$ cat src/rtl/button_press_decoder.sv
// Short/long/auto-repeat button press decoder with a post-reset lockout.
// Define BUTTON_AUTOREPEAT_EN to compile in the repeat_press pulses.
module button_press_decoder #(
    parameter int LONG_CYCLES   = 1000000,
    parameter int REPEAT_CYCLES = 250000
) (
    input  logic clk,
    input  logic rstn,
    input  logic btn_in,
    output logic short_press,
    output logic long_press,
    output logic repeat_press,
    output logic held
);

    localparam int MAX_CYCLES =
        (LONG_CYCLES > REPEAT_CYCLES) ? LONG_CYCLES : REPEAT_CYCLES;
    localparam int CW = $clog2(MAX_CYCLES + 1);
    localparam logic [CW-1:0] LONG_LAST = CW'(LONG_CYCLES - 1);
`ifdef BUTTON_AUTOREPEAT_EN
    localparam logic [CW-1:0] REP_LAST = CW'(REPEAT_CYCLES - 1);
`endif

    typedef enum logic [1:0] {
        LOCKOUT,
        IDLE,
        PRESSED,
        LONG
    } state_t;

    state_t        state_q;
    state_t        state_d;
    logic [CW-1:0] cnt_q;
    logic [CW-1:0] cnt_d;
    logic          short_d;
    logic          long_d;
    logic          rep_d;

    always_ff @(posedge clk or negedge rstn) begin
        if (!rstn) begin
            state_q      <= LOCKOUT;
            cnt_q        <= '0;
            short_press  <= 1'b0;
            long_press   <= 1'b0;
            repeat_press <= 1'b0;
            held         <= 1'b0;
        end else begin
            state_q      <= state_d;
            cnt_q        <= cnt_d;
            short_press  <= short_d;
            long_press   <= long_d;
            repeat_press <= rep_d;
            held         <= (state_d == PRESSED) || (state_d == LONG);
        end
    end

    // Counter is compared before incrementing, so it never wraps.
    always_comb begin
        state_d = state_q;
        cnt_d   = cnt_q;
        short_d = 1'b0;
        long_d  = 1'b0;
        rep_d   = 1'b0;
        unique case (state_q)
            LOCKOUT: begin
                if (!btn_in) begin
                    state_d = IDLE;
                    cnt_d   = '0;
                end
            end
            IDLE: begin
                if (btn_in) begin
                    state_d = PRESSED;
                    cnt_d   = CW'(1);
                end
            end
            PRESSED: begin
                if (!btn_in) begin
                    short_d = 1'b1;
                    state_d = IDLE;
                    cnt_d   = '0;
                end else if (cnt_q == LONG_LAST) begin
                    long_d  = 1'b1;
                    state_d = LONG;
                    cnt_d   = '0;
                end else begin
                    cnt_d = cnt_q + 1'b1;
                end
            end
            LONG: begin
                if (!btn_in) begin
                    state_d = IDLE;
                    cnt_d   = '0;
                end else begin
`ifdef BUTTON_AUTOREPEAT_EN
                    if (cnt_q == REP_LAST) begin
                        rep_d = 1'b1;
                        cnt_d = '0;
                    end else begin
                        cnt_d = cnt_q + 1'b1;
                    end
`else
                    cnt_d = cnt_q;
`endif
                end
            end
            default: begin
                state_d = LOCKOUT;
                cnt_d   = '0;
            end
        endcase
    end

endmodule

$ cat config.mk
export PLATFORM = ihp-sg13g2
export DESIGN_NAME = button_press_decoder
export DESIGN_NICKNAME = d
export VERILOG_FILES = /design/src/rtl/button_press_decoder.sv
export SDC_FILE = /design/constraint.sdc
export NUM_CORES = 1
export LEC_CHECK = 0
export BUFFER_PORTS_ARGS = -buffer_cell sg13g2_buf_2
export CAP_MARGIN = 20
export CORE_UTILIZATION = 25
export DETAILED_ROUTE_END_ITERATION = 12
export HOLD_SLACK_MARGIN = 0.06
export MAX_ROUTING_LAYER = Metal4
export PLACE_DENSITY = 0.4
export SYNTH_ARGS = -nofsm -noshare
export SYNTH_HDL_FRONTEND = slang
export SYNTH_SLANG_ARGS = --single-unit
$ cat constraint.sdc
create_clock -name clk -period 1.72 [get_ports clk]
set_clock_uncertainty 0.05 [all_clocks]
set_input_delay 0.258 -clock clk [delete_from_list [all_inputs] [get_ports clk]]
set_output_delay 0.258 -clock clk [all_outputs]
set_load 0.1 [all_outputs]
$ cat ihp-sg13g2_excerpts/config.mk
# From ihp-sg13g2/config.mk (excerpt)
# A value set with ?= is a default, which the design's own settings replace.
export DONT_USE_CELLS += \
sg13g2_lgcp_1 \
sg13g2_sighold \
sg13g2_slgcp_1 \
sg13g2_dfrbp_2
export CORE_MARGIN ?= 17.5
export PLACE_DENSITY ?= 0.65
export MIN_ROUTING_LAYER    ?= Metal2
export MAX_ROUTING_LAYER    ?= Metal5
$ cat ihp-sg13g2_excerpts/tech.lef
# From ihp-sg13g2/lef/sg13g2_tech.lef (excerpt)
LAYER Metal2
  TYPE ROUTING ;
  DIRECTION VERTICAL ;
  PITCH 0.48 ;
  WIDTH 0.20 ;
END Metal2
LAYER Metal3
  TYPE ROUTING ;
  DIRECTION HORIZONTAL ;
  PITCH 0.42 ;
  WIDTH 0.20 ;
END Metal3
LAYER Metal4
  TYPE ROUTING ;
  DIRECTION VERTICAL ;
  PITCH 0.48 ;
  WIDTH 0.20 ;
END Metal4
LAYER Metal5
  TYPE ROUTING ;
  DIRECTION HORIZONTAL ;
  PITCH 0.42 ;
  WIDTH 0.20 ;
END Metal5
# From ihp-sg13g2/lef/sg13g2_stdcell.lef (excerpt)
SITE CoreSite
  CLASS CORE ;
  SIZE 0.48 BY 3.78 ;
END CoreSite
$ cat ihp-sg13g2_excerpts/setRC.tcl
# From ihp-sg13g2/setRC.tcl (excerpt)
# Resistance in kohm and capacitance in pF, per um of wire. Final timing uses extracted values instead.
set_layer_rc -layer Metal2 -resistance 2.53519E-03 -capacitance 1.69121E-04
set_layer_rc -layer Metal3 -resistance 1.54329E-03 -capacitance 1.82832E-04
set_layer_rc -layer Metal4 -resistance 6.31424E-04 -capacitance 1.66454E-04
set_layer_rc -layer Metal5 -resistance 6.84051E-04 -capacitance 8.57431E-05
set_wire_rc -signal -resistance 2.07259E-03 -capacitance 1.73072E-04
set_wire_rc -clock -resistance 2.48603E-03 -capacitance 1.44812E-04
$ cat ihp-sg13g2_excerpts/cells.lib
/* Excerpt of the cell library that the flow read, with its values unchanged. It holds, for a
   selection of cell families, the type with the most instances after synthesis (run 1). It also
   covers part of the worst setup path after synthesis (run 1). Delay tables are given for some arcs
   of that path, cut to the rows and columns near its slews and loads. Where several tables fit an
   arc's edges, the slowest sets its delay; tables that set no delay on this path are left out.
   Everything else is left out. */
/* ihp-sg13g2/lib/sg13g2_stdcell_typ_1p20V_25C.lib */
library (sg13g2_stdcell_typ_1p20V_25C) {
  delay_model : table_lookup;
  capacitive_load_unit (1,pf);
  leakage_power_unit : "1pW";
  time_unit : "1ns";
  voltage_unit : "1V";
  nom_temperature : 25;
  nom_voltage : 1.2;
  operating_conditions (sg13g2_stdcell_typ_1p20V_25C) {
    process : 1;
    temperature : 25;
    voltage : 1.2;
  }
  lu_table_template (TIMING_DELAY_7x7ds1) {
    variable_1 : input_net_transition;
    variable_2 : total_output_net_capacitance;
  }
  cell (sg13g2_a22oi_1) {
    area : 10.8486;
    pin (Y) {
      direction : "output";
      function : "!((A1*A2)+(B1*B2))";
      timing () {
        related_pin : "B1";
        timing_sense : negative_unate;
        timing_type : combinational;
        when : "(A1 * !A2)";
        cell_rise (TIMING_DELAY_7x7ds1) {
          index_1 ("0.0186, 0.0966");
          index_2 ("0.001, 0.0234, 0.039");
          values ( \
            "0.0570122, 0.189285, 0.279486", \
            "0.0875936, 0.225227, 0.315707" \
          );
        }
      }
    }
    pin (A1) {
      direction : "input";
      capacitance : 0.00310361;
    }
    pin (A2) {
      direction : "input";
      capacitance : 0.00309569;
    }
    pin (B1) {
      direction : "input";
      capacitance : 0.00303787;
    }
    pin (B2) {
      direction : "input";
      capacitance : 0.00301539;
    }
  }
  cell (sg13g2_and2_1) {
    area : 9.072;
    pin (X) {
      direction : "output";
      function : "(A*B)";
      timing () {
        related_pin : "B";
        timing_sense : positive_unate;
        timing_type : combinational;
        cell_rise (TIMING_DELAY_7x7ds1) {
          index_1 ("0.0966, 0.174");
          index_2 ("0.001, 0.0234, 0.039");
          values ( \
            "0.101782, 0.171414, 0.21506", \
            "0.12286, 0.19369, 0.237393" \
          );
        }
      }
    }
    pin (A) {
      direction : "input";
      capacitance : 0.00254256;
    }
    pin (B) {
      direction : "input";
      capacitance : 0.00253612;
    }
  }
  cell (sg13g2_buf_2) {
    area : 9.072;
    pin (X) {
      direction : "output";
      function : "A";
      timing () {
        related_pin : "A";
        timing_sense : positive_unate;
        timing_type : combinational;
        cell_rise (TIMING_DELAY_7x7ds1) {
          index_1 ("0.0186, 0.0966");
          index_2 ("0.001, 0.0468, 0.078");
          values ( \
            "0.0560683, 0.126202, 0.169967", \
            "0.0935084, 0.164723, 0.20844" \
          );
        }
      }
    }
    pin (A) {
      direction : "input";
      capacitance : 0.00261926;
    }
  }
  cell (sg13g2_dfrbpq_1) {
    area : 48.9888;
    cell_leakage_power : 510.516;
    pin (Q) {
      direction : "output";
      function : "IQ";
    }
    pin (CLK) {
      direction : "input";
      capacitance : 0.00276968;
    }
    pin (D) {
      direction : "input";
      capacitance : 0.00141962;
    }
    pin (RESET_B) {
      direction : "input";
      capacitance : 0.00508666;
    }
    ff (IQ,IQN) {
      clear : "RESET_B'";
      clocked_on : "CLK";
      next_state : "D";
    }
  }
  cell (sg13g2_nand3_1) {
    area : 9.072;
    cell_leakage_power : 87.1848;
    pin (Y) {
      direction : "output";
      function : "!(A*B*C)";
    }
    pin (A) {
      direction : "input";
      capacitance : 0.00287977;
    }
    pin (B) {
      direction : "input";
      capacitance : 0.00300949;
    }
    pin (C) {
      direction : "input";
      capacitance : 0.00297917;
    }
  }
  cell (sg13g2_nand3b_1) {
    area : 12.7008;
    pin (Y) {
      direction : "output";
      function : "!(!A_N*B*C)";
      timing () {
        related_pin : "C";
        timing_sense : negative_unate;
        timing_type : combinational;
        cell_fall (TIMING_DELAY_7x7ds1) {
          index_1 ("0.0966, 0.174");
          index_2 ("0.001, 0.0234");
          values ( \
            "0.0852217, 0.226951", \
            "0.10193, 0.253028" \
          );
        }
      }
    }
    pin (A_N) {
      direction : "input";
      capacitance : 0.00222256;
    }
    pin (B) {
      direction : "input";
      capacitance : 0.00297309;
    }
    pin (C) {
      direction : "input";
      capacitance : 0.00298984;
    }
  }
  cell (sg13g2_nor2_1) {
    area : 7.2576;
    cell_leakage_power : 82.9235;
    pin (Y) {
      direction : "output";
      function : "!(A+B)";
    }
    pin (A) {
      direction : "input";
      capacitance : 0.00304068;
    }
    pin (B) {
      direction : "input";
      capacitance : 0.00291906;
    }
  }
  cell (sg13g2_nor2b_1) {
    area : 9.072;
    pin (Y) {
      direction : "output";
      function : "!(A+!B_N)";
      timing () {
        related_pin : "B_N";
        timing_sense : positive_unate;
        timing_type : combinational;
        cell_rise (TIMING_DELAY_7x7ds1) {
          index_1 ("0.174, 0.3294, 0.6408");
          index_2 ("0.001, 0.0234, 0.039");
          values ( \
            "0.126989, 0.258726, 0.348764", \
            "0.15766, 0.290193, 0.380441", \
            "0.199678, 0.335331, 0.425212" \
          );
        }
      }
    }
    pin (A) {
      direction : "input";
      capacitance : 0.00292348;
    }
    pin (B_N) {
      direction : "input";
      capacitance : 0.00226593;
    }
  }
  cell (sg13g2_o21ai_1) {
    area : 9.072;
    cell_leakage_power : 126.64;
    pin (Y) {
      direction : "output";
      function : "!((A1+A2)*B1)";
    }
    pin (A1) {
      direction : "input";
      capacitance : 0.00337155;
    }
    pin (A2) {
      direction : "input";
      capacitance : 0.0033406;
    }
    pin (B1) {
      direction : "input";
      capacitance : 0.00320963;
    }
  }
}
Use of the excerpt's cells after synthesis (run 1):

Instances and area
* o21ai_1: number 26, area of all instances 235.9 µm²
* dfrbpq_1: number 24, area of all instances 1175.7 µm²
* nand3_1: number 14, area of all instances 127.0 µm²
* nor2_1: number 11, area of all instances 79.8 µm²
* and2_1: number 6, area of all instances 54.4 µm²
* buf_2: number 5, area of all instances 45.4 µm²
* a22oi_1: number 4, area of all instances 43.4 µm²
* nand3b_1: number 2, area of all instances 25.4 µm²
* nor2b_1: number 2, area of all instances 18.1 µm²
* types not in the excerpt (16): number 67, area of all instances 651.4 µm²
* all cells: number 161, area of all instances 2456.5 µm²

Slew, load and delay along the worst setup path after synthesis (run 1):

No wires, ideal clock.

* path kind: reg-to-reg
* launch clock arrival: 0.0000 ns

Arc by arc
* dfrbpq_1: timing arc CLK -> Q, transitions rise -> rise, slew at the input 0.0000 ns, load 0.1174 pF, cell delay 0.4733 ns, output arrival 0.4733 ns
* nor2b_1: timing arc B_N -> Y, transitions rise -> rise, slew at the input 0.4801 ns, load 0.0112 pF, cell delay 0.2390 ns, output arrival 0.7123 ns
* and2_1: timing arc B -> X, transitions rise -> rise, slew at the input 0.1164 ns, load 0.0027 pF, cell delay 0.1124 ns, output arrival 0.8247 ns
* buf_2: timing arc A -> X, transitions rise -> rise, slew at the input 0.0274 ns, load 0.0225 pF, cell delay 0.0933 ns, output arrival 0.9179 ns
* buf_1: timing arc A -> X, transitions rise -> rise, slew at the input 0.0570 ns, load 0.0308 pF, cell delay 0.1526 ns, output arrival 1.0705 ns
* nand3b_1: timing arc C -> Y, transitions rise -> fall, slew at the input 0.1334 ns, load 0.0029 pF, cell delay 0.1056 ns, output arrival 1.1761 ns
* a22oi_1: timing arc B1 -> Y, transitions fall -> rise, slew at the input 0.0635 ns, load 0.0014 pF, cell delay 0.0771 ns, output arrival 1.2532 ns

* arrival: 1.2532 ns
* data required time: 1.5416 ns
* setup slack: 0.2884 ns

==> results_dict.tcl, run 1 <==
set metrics [dict create \
    status "finished, final reports clean" \
    die_area_um2 18000 \
    postLayoutCoreUtil 0.278 \
    wl_metal3_um 2000 \
    hp-start "btn_in" \
    synthDistinctLibCells 25 \
    setup_ws_ns 0.253 \
    multi_input_area_um2 1140 \
    worstPathMaxFanout 7 \
    die_height_um 134 \
    cts_setup_buffers 0 \
    dp_hpwl_um 3190 \
    final_cell_mix "26 x o21ai_1, 24 x dfrbpq_1, 14 x nand3_1, 13 x nand2_1, 11 x nor2_1" \
    place_inst 167 \
    diodes 0 \
    syn-cell-area_um2 2460 \
    crit_path_start_kind "flip-flop" \
    routabilityCongestion 0.550 \
    avgSynthCellArea_um2 15.3 \
    post-place-ws_ns 0.213 \
    first_pass_iters 4 \
    core_area_um2 9300 \
    endpoint_kind "flip-flop" \
    placed_cell_area_um2 2510 \
    rsz0062_at_grt "false" \
    n_fill_cell 640 \
    drive_gt1_frac 0.0872 \
    ant_nets 0 \
    synth_top_area_share 0.479 \
    rows 25 \
    grt_pass1_wl_um 7300 \
    clk_latency_ns 0.19 \
    setup-violations-final 0 \
    cellLeakagePower_nw 425 \
    htreeDepth 2 \
    hold_buffers 0 \
    criticalPathCategory "flip-flop to flip-flop" \
    slew_violations 0 \
    cts_tree "done" \
    cts_resized 0 \
    metal2_length_um 2260 \
    root_buffer "buf_4" \
    final_hold_viol_count 0 \
    fin_area_um2 2580 \
    highest_layer "Metal4" \
    final_nets 177 \
    grt_pass1_vias 1193 \
    overflow 0 \
    drt_iter0_drc 43 \
    ctsLongestPathBuffers 2 \
    numCtsBuffers 5 \
    r2r_setup_slack_ns 0.25 \
    ff2ff_path_depth 6 \
    rr_endpoint "cnt_q[15]" \
    yosys.area.top_type "dfrbpq_1" \
    tap_cells 0 \
    critPathRequiredTime_ns 1.75 \
    fin_crit_ns 1.47 \
    whs_ns 0.209 \
    vias 1157 \
    numPortBuffers 5 \
    synthToLayoutAreaGrowth_pct 5.10 \
    syn_inst 161 \
    final_common_cell "o21ai_1" \
    track_usage 0.0501 \
    syn_nets 164 \
    r2r-start "cnt_q[2]" \
    start_util 0.264 \
    startpoint "cnt_q[2]" \
    worst_slew_pin_slew_ns 0.276 \
    ys_warn_count 1 \
    hp-class "input port to flip-flop" \
    comb_power_share 0.081 \
    power_frac_clock 0.206 \
    routedWlPerCell_um 25.1 \
    totalPowerFinal_mw 1.10 \
    drv_fanout 0 \
    fin_setup_tns_ns 0 \
    pin_count 7 \
    p_int_mw 0.909 \
    slew_headroom 0.890 \
    seqCellArea_um2 1180 \
    avgViaCountPerCell 6.73 \
    drt_wl_total_um 4310 \
    seq_area_frac_synth 0.479 \
    power_frac_seq 0.713 \
    switching_share 0.175 \
    grt_max_degree 9 \
    crit_path_end "cnt_q[15]" \
    clk_pin_slew_ns 0.05 \
    p_switching_mw 0.193 \
    synth_seq_cells 24 \
    metal4WireLength_um 41 \
    fmax_mhz 681 \
    drv_cap 0 \
    antenna_found_initial 0 \
    drc 0 \
    cts.sinks 24 \
    ir_drop_mv 2.11 \
    post-route-period-util 0.853 \
    finalNonFillerCells 172 \
    p_per_area_nw_per_um2 427 \
    synth.area.top_cells "dfrbpq_1 48%, o21ai_1 9.6%, nand3_1 5.2%" \
    cp_data_arrival_time_ns 1.50 \
    die_w_um 134 \
]
[registers in the layout, indices dropped and copies added, names as in the netlist]
signal and flops:
held 1, long_press 1, cnt_q 20, short_press 1, state_q 1
[worst min path at each step]
stage                 endpoint  slack (ns)  cells after the start
floorplan             cnt_q[9]        0.23                      2
global route        state_q[0]        0.20                      2
CTS                 state_q[0]        0.20                      2
finish              state_q[0]        0.21                      2
detailed placement   cnt_q[10]        0.26                      1
global placement     cnt_q[18]        0.26                      2
[area by class of cell]
type | count | share of cell area
clock buffer | 5 | 0.0281
inverter | 10 | 0.0211
multi-input combinational | 117 | 0.443
sequential | 24 | 0.455
tie | 1 | 0.00281
timing repair buffer | 15 | 0.0492
[per-layer routing]
layer,GRT usage,up-vias
Metal1,-,610
Metal4,0,0
Metal3,0.0599,8
Metal5,-,-
Metal2,0.0874,539
[Yosys cell counts (all sizes together)]
cell type,number
a21o,4
a21oi,9
a22oi,4
and2,6
and3,3
and4,2
buf,9
dfrbpq,24
inv,10
mux2,2
nand2,13
nand3,14
nand3b,2
nand4,5
nor2,12
nor2b,2
nor3,5
nor4,5
o21ai,26
tielo,1
xnor2,2
xor2,1
[critical path, cell delays in order, from the launching register on]
cell and delay [ns]:
dfrbpq_1 0.25, nand4_1 0.22, nor2_1 0.25, buf_2 0.18
nand4_1 0.16, a21o_1 0.15, a21o_1 0.11
[kinds of logic (layout without fill, tap and decap cells)]
| kind of cell | Yosys count | in the layout | synth area share |
|---|---|---|---|
| buf+inv | 19 | 30 | 0.0524 |
| other cells | 1 | 1 | 0.00295 |
| simple gates | 69 | 69 | 0.266 |
| mux | 2 | 2 | 0.0148 |
| xor+xnor | 3 | 3 | 0.0177 |
| flops | 24 | 24 | 0.479 |
| compound gates | 43 | 43 | 0.168 |
[power groups by stage]
stage	clock network, mW	registers [mW]	logic, mW
after global placement	0	0.796	0.0879
after CTS	0.236	0.786	0.0896
after global routing	0.257	0.787	0.101
final	0.227	0.786	0.0892
after floorplan	0	0.803	0.0560
after detailed placement	0	0.796	0.0886
Power figures use the tool's default switching activity.
==> inputs of run 2 (changes only) <==
==> config.mk (replaced) <==
export PLATFORM = ihp-sg13g2
export DESIGN_NAME = button_press_decoder
export DESIGN_NICKNAME = d
export VERILOG_FILES = /design/src/rtl/button_press_decoder.sv
export SDC_FILE = /design/constraint.sdc
export NUM_CORES = 1
export LEC_CHECK = 0
export CORE_UTILIZATION = 25
export DETAILED_ROUTE_END_ITERATION = 12
export DONT_BUFFER_PORTS = 1
export HOLD_SLACK_MARGIN = 0.06
export MAX_ROUTING_LAYER = Metal4
export PLACE_DENSITY = 0.39
export SYNTH_ARGS = -nofsm -noshare
export SYNTH_HDL_FRONTEND = slang
export SYNTH_SLANG_ARGS = --single-unit
==> results_dict.tcl, run 2 (same netlist as run 1, synthesis figures left out) <==
set metrics [dict create \
    first_pass_iters 4 \
    hold_buffers 0 \
    crit_path_start_kind "flip-flop" \
    clk_pin_slew_ns 0.04 \
    final_hold_viol_count 0 \
    multi_input_area_um2 1140 \
    fin_crit_ns 1.43 \
    ctsLongestPathBuffers 2 \
    criticalPathCategory "flip-flop to flip-flop" \
    vias 1141 \
    hp-class "input port to flip-flop" \
    grt_pass1_vias 1191 \
    grt_max_degree 25 \
    p_int_mw 0.907 \
    totalPowerFinal_mw 1.09 \
    numCtsBuffers 5 \
    setup-violations-final 0 \
    fin_setup_tns_ns 0 \
    antenna_found_initial 0 \
    worstPathMaxFanout 8 \
    critPathRequiredTime_ns 1.74 \
    drt_wl_total_um 4210 \
    die_w_um 134 \
    cellLeakagePower_nw 429 \
    comb_power_share 0.068 \
    r2r-start "cnt_q[2]" \
    ant_nets 0 \
    tap_cells 0 \
    slew_headroom 0.816 \
    largest_register_ffs 20 \
    die_area_um2 18000 \
    diodes 0 \
    root_buffer "buf_4" \
    core_area_um2 9300 \
    track_usage 0.0481 \
    rows 25 \
    post-route-period-util 0.830 \
    endpoint_kind "flip-flop" \
    power_frac_seq 0.727 \
    start_util 0.264 \
    whs_ns 0.0823 \
    fin_area_um2 2520 \
    pin_count 7 \
    slew_violations 0 \
    rsz0062_at_grt "false" \
    synthToLayoutAreaGrowth_pct 2.73 \
    drc 0 \
    die_height_um 134 \
    n_fill_cell 642 \
    drv_cap 0 \
    routedWlPerCell_um 25.4 \
    p_switching_mw 0.179 \
    dp_hpwl_um 3160 \
    power_frac_clock 0.205 \
    status "finished, final reports clean" \
    final_nets 171 \
    final_common_cell "o21ai_1" \
    largest_register "cnt_q" \
    avgViaCountPerCell 6.87 \
    cts_tree "done" \
    drive_gt1_frac 0.0602 \
    clk_latency_ns 0.19 \
    routabilityCongestion 0.537 \
    hp-start "btn_in" \
    worst_slew_pin_slew_ns 0.461 \
    p_per_area_nw_per_um2 430 \
    cts_resized 0 \
    cts_setup_buffers 0 \
    drv_fanout 0 \
    grt_pass1_wl_um 7070 \
    ir_drop_mv 2.33 \
    drt_iter0_drc 42 \
    numPortBuffers 0 \
    final_cell_mix "26 x o21ai_1, 24 x dfrbpq_1, 14 x nand3_1, 13 x nand2_1, 11 x nor2_1" \
    htreeDepth 2 \
    startpoint "cnt_q[2]" \
    fmax_mhz 700 \
    cp_data_arrival_time_ns 1.44 \
    seqCellArea_um2 1180 \
    cts.sinks 24 \
    switching_share 0.165 \
    placed_cell_area_um2 2450 \
    overflow 0 \
]
-- run 2: area by class of cell --
type / count / share of cell area
clock buffer: 5 / 0.0288
tie: 1 / 0.00288
multi-input combinational: 117 / 0.454
inverter: 10 / 0.0216
timing repair buffer: 9 / 0.0273
sequential: 24 / 0.466
-- run 2: path summary, 6_finish.rpt --
check	slack, ns	endpoint	cells past startpoint
min reg2reg	0.27	cnt_q[5]	1
min	0.08	state_q[0]	1
max in group asynchronous	1.48	short_press	0
max	0.29	cnt_q[16]	6
max reg2reg	0.29	cnt_q[16]	6
min in group asynchronous	0.11	cnt_q[14]	0
-- run 2: per-layer routing --
layer	track usage	wire, um	vias up
Metal5	-	0	-
Metal4	0	39	0
Metal3	0.0593	1920	10
Metal2	0.0814	2250	533
Metal1	-	-	598
-- run 2: power groups by stage --
stage | combinational (mW) | sequential (mW) | clock (mW)
6_report | 0.0736 | 0.790 | 0.223
5_1_grt | 0.0836 | 0.790 | 0.253
4_1_cts | 0.0746 | 0.789 | 0.230
3_5_place_dp | 0.0740 | 0.799 | 0
3_3_place_gp | 0.0736 | 0.799 | 0
2_1_floorplan | 0.0560 | 0.803 | 0
-- run 2: per-stage QoR --
| stage | worst slack (ns) | cells | utilization |
|---|---|---|---|
| floorplan | 0.288 | 161 | - |
| global placement | 0.299 | 161 | 0.264 |
| detailed placement | 0.302 | 161 | 0.264 |
| CTS | 0.289 | 166 | 0.271 |
| global route | 0.195 | 166 | 0.271 |
| finish | 0.292 | 166 | 0.271 |
-- run 2: critical path, cell delays in order (launching register included) --
cell and delay, ns:
dfrbpq_1 0.25, and4_1 0.18, and2_1 0.14, nand4_1 0.39
buf_1 0.17, nand3_1 0.04, a21oi_1 0.07
==> inputs of run 3 (changes only) <==
--- a/config.mk
+++ b/config.mk
@@ -5,12 +5,13 @@
 export SDC_FILE = /design/constraint.sdc
 export NUM_CORES = 1
 export LEC_CHECK = 0
+export ABC_AREA = 1
 export CORE_UTILIZATION = 25
 export DETAILED_ROUTE_END_ITERATION = 12
 export DONT_BUFFER_PORTS = 1
 export HOLD_SLACK_MARGIN = 0.06
 export MAX_ROUTING_LAYER = Metal4
-export PLACE_DENSITY = 0.39
+export PLACE_DENSITY = 0.4
 export SYNTH_ARGS = -nofsm -noshare
 export SYNTH_HDL_FRONTEND = slang
 export SYNTH_SLANG_ARGS = --single-unit
==> constraint.sdc (replaced) <==
create_clock -name clk -period 1.2 [get_ports clk]
set_clock_uncertainty 0.05 [all_clocks]
set_input_delay 0.18 -clock clk [delete_from_list [all_inputs] [get_ports clk]]
set_output_delay 0.18 -clock clk [all_outputs]
set_load 0.1 [all_outputs]
==> results_dict.tcl, run 3 <==
set metrics [dict create \
    synth_most_common_cell "inv_1" \
    routedWlPerCell_um 20.2 \
    final_cell_mix "55 x buf_1, 27 x inv_1, 25 x nand2_1, 21 x dfrbpq_1, 13 x nand3_1" \
    metal2_length_um 2290 \
    numPortBuffers 0 \
    switching_share 0.177 \
    p_per_area_nw_per_um2 557 \
    drive_gt1_frac 0.149 \
    yosys.area.top_type "dfrbpq_1" \
    multi_input_area_um2 920 \
    grt_pass1_vias 1250 \
    cts.sinks 24 \
    violations "negative setup slack" \
    synthToLayoutAreaGrowth_pct 25.6 \
    critPathRequiredTime_ns 1.24 \
    cts_tree "done" \
    wl_metal3_um 2010 \
    die_w_um 130 \
    power_frac_clock 0.227 \
    fin_area_um2 2850 \
    drv_fanout 0 \
    ant_nets 0 \
    overflow 0 \
    ir_drop_mv 2.66 \
    metal4WireLength_um 176 \
    clk_pin_slew_ns 0.05 \
    rows 24 \
    setup_ws_ns -0.204 \
    synth_xor_xnor_area_share 0 \
    routabilityCongestion 0.550 \
    cellLeakagePower_nw 369 \
    p_int_mw 1.31 \
    endpoint_kind "flip-flop" \
    synth.area.top_cells "dfrbpq_1 52%, nand2_1 8.9%, inv_1 7.7%" \
    avgSynthCellArea_um2 14.2 \
    die_height_um 130 \
    tap_cells 0 \
    syn_nets 163 \
    synth_mux_area_frac 0 \
    hp-class "input port to flip-flop" \
    htreeDepth 2 \
    ctsLongestPathBuffers 2 \
    fmax_mhz 712 \
    cp_data_arrival_time_ns 1.45 \
    pin_count 7 \
    worstPathMaxFanout 6 \
    comb_power_share 0.077 \
    start_util 0.263 \
    drc 0 \
    largest_register "cnt_q" \
    numCtsBuffers 5 \
    avgViaCountPerCell 5.50 \
    first_pass_iters 4 \
    drv_cap 0 \
    synth_top_area_share 0.518 \
    worst_slew_pin_slew_ns 0.458 \
    yosys-top-cells-count "32 x inv_1, 28 x nand2_1, 24 x dfrbpq_1, 14 x nor2_1, 13 x nand3_1" \
    p_switching_mw 0.282 \
    n_fill_cell 574 \
    placed_cell_area_um2 2570 \
    synth_seq_cells 24 \
    die_area_um2 17000 \
    clk_latency_ns 0.20 \
    status "complete, but fails checks" \
    largest_register_ffs 20 \
    crit_path_start_kind "flip-flop" \
    track_usage 0.0523 \
    setup-violations-final 14 \
    drt_wl_total_um 4480 \
    drt_iter0_drc 49 \
    ys_warn_count 1 \
    synth_compound_area_frac 0.0902 \
    postLayoutCoreUtil 0.331 \
    seqCellArea_um2 1180 \
    synth_comb_area_leader "simple AND/OR/NAND/NOR gates" \
    antenna_found_initial 0 \
    final_nets 225 \
    grt_max_degree 25 \
    syn_inst 160 \
    criticalPathCategory "flip-flop to flip-flop" \
    root_buffer "buf_4" \
    seq_area_frac_synth 0.518 \
    final_hold_viol_count 0 \
    synth-main-ff-cell "dfrbpq_1" \
    diodes 0 \
    dp_hpwl_um 3040 \
    post-route-period-util 1.17 \
    power_frac_seq 0.696 \
    final_common_cell "buf_1" \
    rsz0062_at_grt "true" \
    fin_crit_ns 1.40 \
    vias 1221 \
    slew_violations 0 \
    slew_headroom 0.817 \
    syn-cell-area_um2 2270 \
    synth-simple-area-share 0.300 \
    highest_layer "Metal4" \
    core_area_um2 8620 \
    grt_pass1_wl_um 7110 \
    synthDistinctLibCells 19 \
]
## run 3: worst max-delay path, cell delays in order (launching register included)
cell	delay, ns
dfrbpq_2	0.19
nand2_2	0.06
nor3_2	0.09
nand4_1	0.15
nor3_2	0.11
nand4_1	0.16
nor3_2	0.19
nand4_1	0.18
nand2_1	0.09
nor2_2	0.03
## run 3: cell type report
type	count	share of cell area
flip-flops and latches	24	0.414
multi-input cells	99	0.323
repair buffers	59	0.166
inverters	32	0.0642
clock buffers	7	0.0305
tie cells	1	0.00254
## run 3: path summary, 6_finish.rpt
path | startpoint | to | slack [ns] | depth (start not counted)
setup / recovery | cnt_q[0] | cnt_q[17] | -0.20 | 9
hold / removal | btn_in | cnt_q[0] | 0.10 | 2
setup reg to reg | cnt_q[0] | cnt_q[17] | -0.20 | 9
hold reg to reg | held | held | 0.27 | 2
max in group asynchronous | rstn | cnt_q[9] | 0.23 | 3
min in group asynchronous | rstn | held | 0.56 | 2
## run 3: per-stage QoR
| step | setup WS, ns | hold WS [ns] | TNS (ns) | power, mW | std cells |
|---|---|---|---|---|---|
| global placement | -0.172 | 0.192 | -1.61 | 1.22 | 195 |
| finish | -0.204 | 0.102 | -1.86 | 1.59 | 222 |
| global route | -0.344 | 0.127 | -3.80 | 1.65 | 222 |
| floorplan | -0.156 | 0.186 | -0.738 | 1.18 | 160 |
| detailed placement | -0.205 | 0.192 | -1.89 | 1.22 | 195 |
| CTS | -0.229 | 0.107 | -2.31 | 1.60 | 223 |
## run 3: kinds of logic after synthesis
kind of cell	count (synthesis)
AND/OR/NAND/NOR	77
buffers and inverters	36
flip-flops	24
AO/OA/AOI/OAI	22
other	1
## run 3: timing repair
action | in CTS | in global routing
endpoints found under the hold margin | 27 | 0
resized for setup | 4 | 6
setup buffers | 19 | 2
setup endpoints to repair | 13 | 20
pin swaps | 4 | 2
hold buffers | 2 | 0
## run 3: metal layers
layer   vias to the layer above  global-route usage
Metal5                        -                   -
Metal2                      535              0.0863
Metal4                        0             0.00329
Metal3                       29              0.0634
Metal1                      657                   -
## run 3: power groups by stage
| stage | clock network (mW) | logic (mW) | registers [mW] |
|---|---|---|---|
| 2_1_floorplan | 0 | 0.0540 | 1.13 |
| 3_5_place_dp | 0 | 0.101 | 1.12 |
| 3_3_place_gp | 0 | 0.0991 | 1.12 |
| 6_report | 0.360 | 0.123 | 1.11 |
| 4_1_cts | 0.374 | 0.118 | 1.11 |
| 5_1_grt | 0.407 | 0.139 | 1.11 |
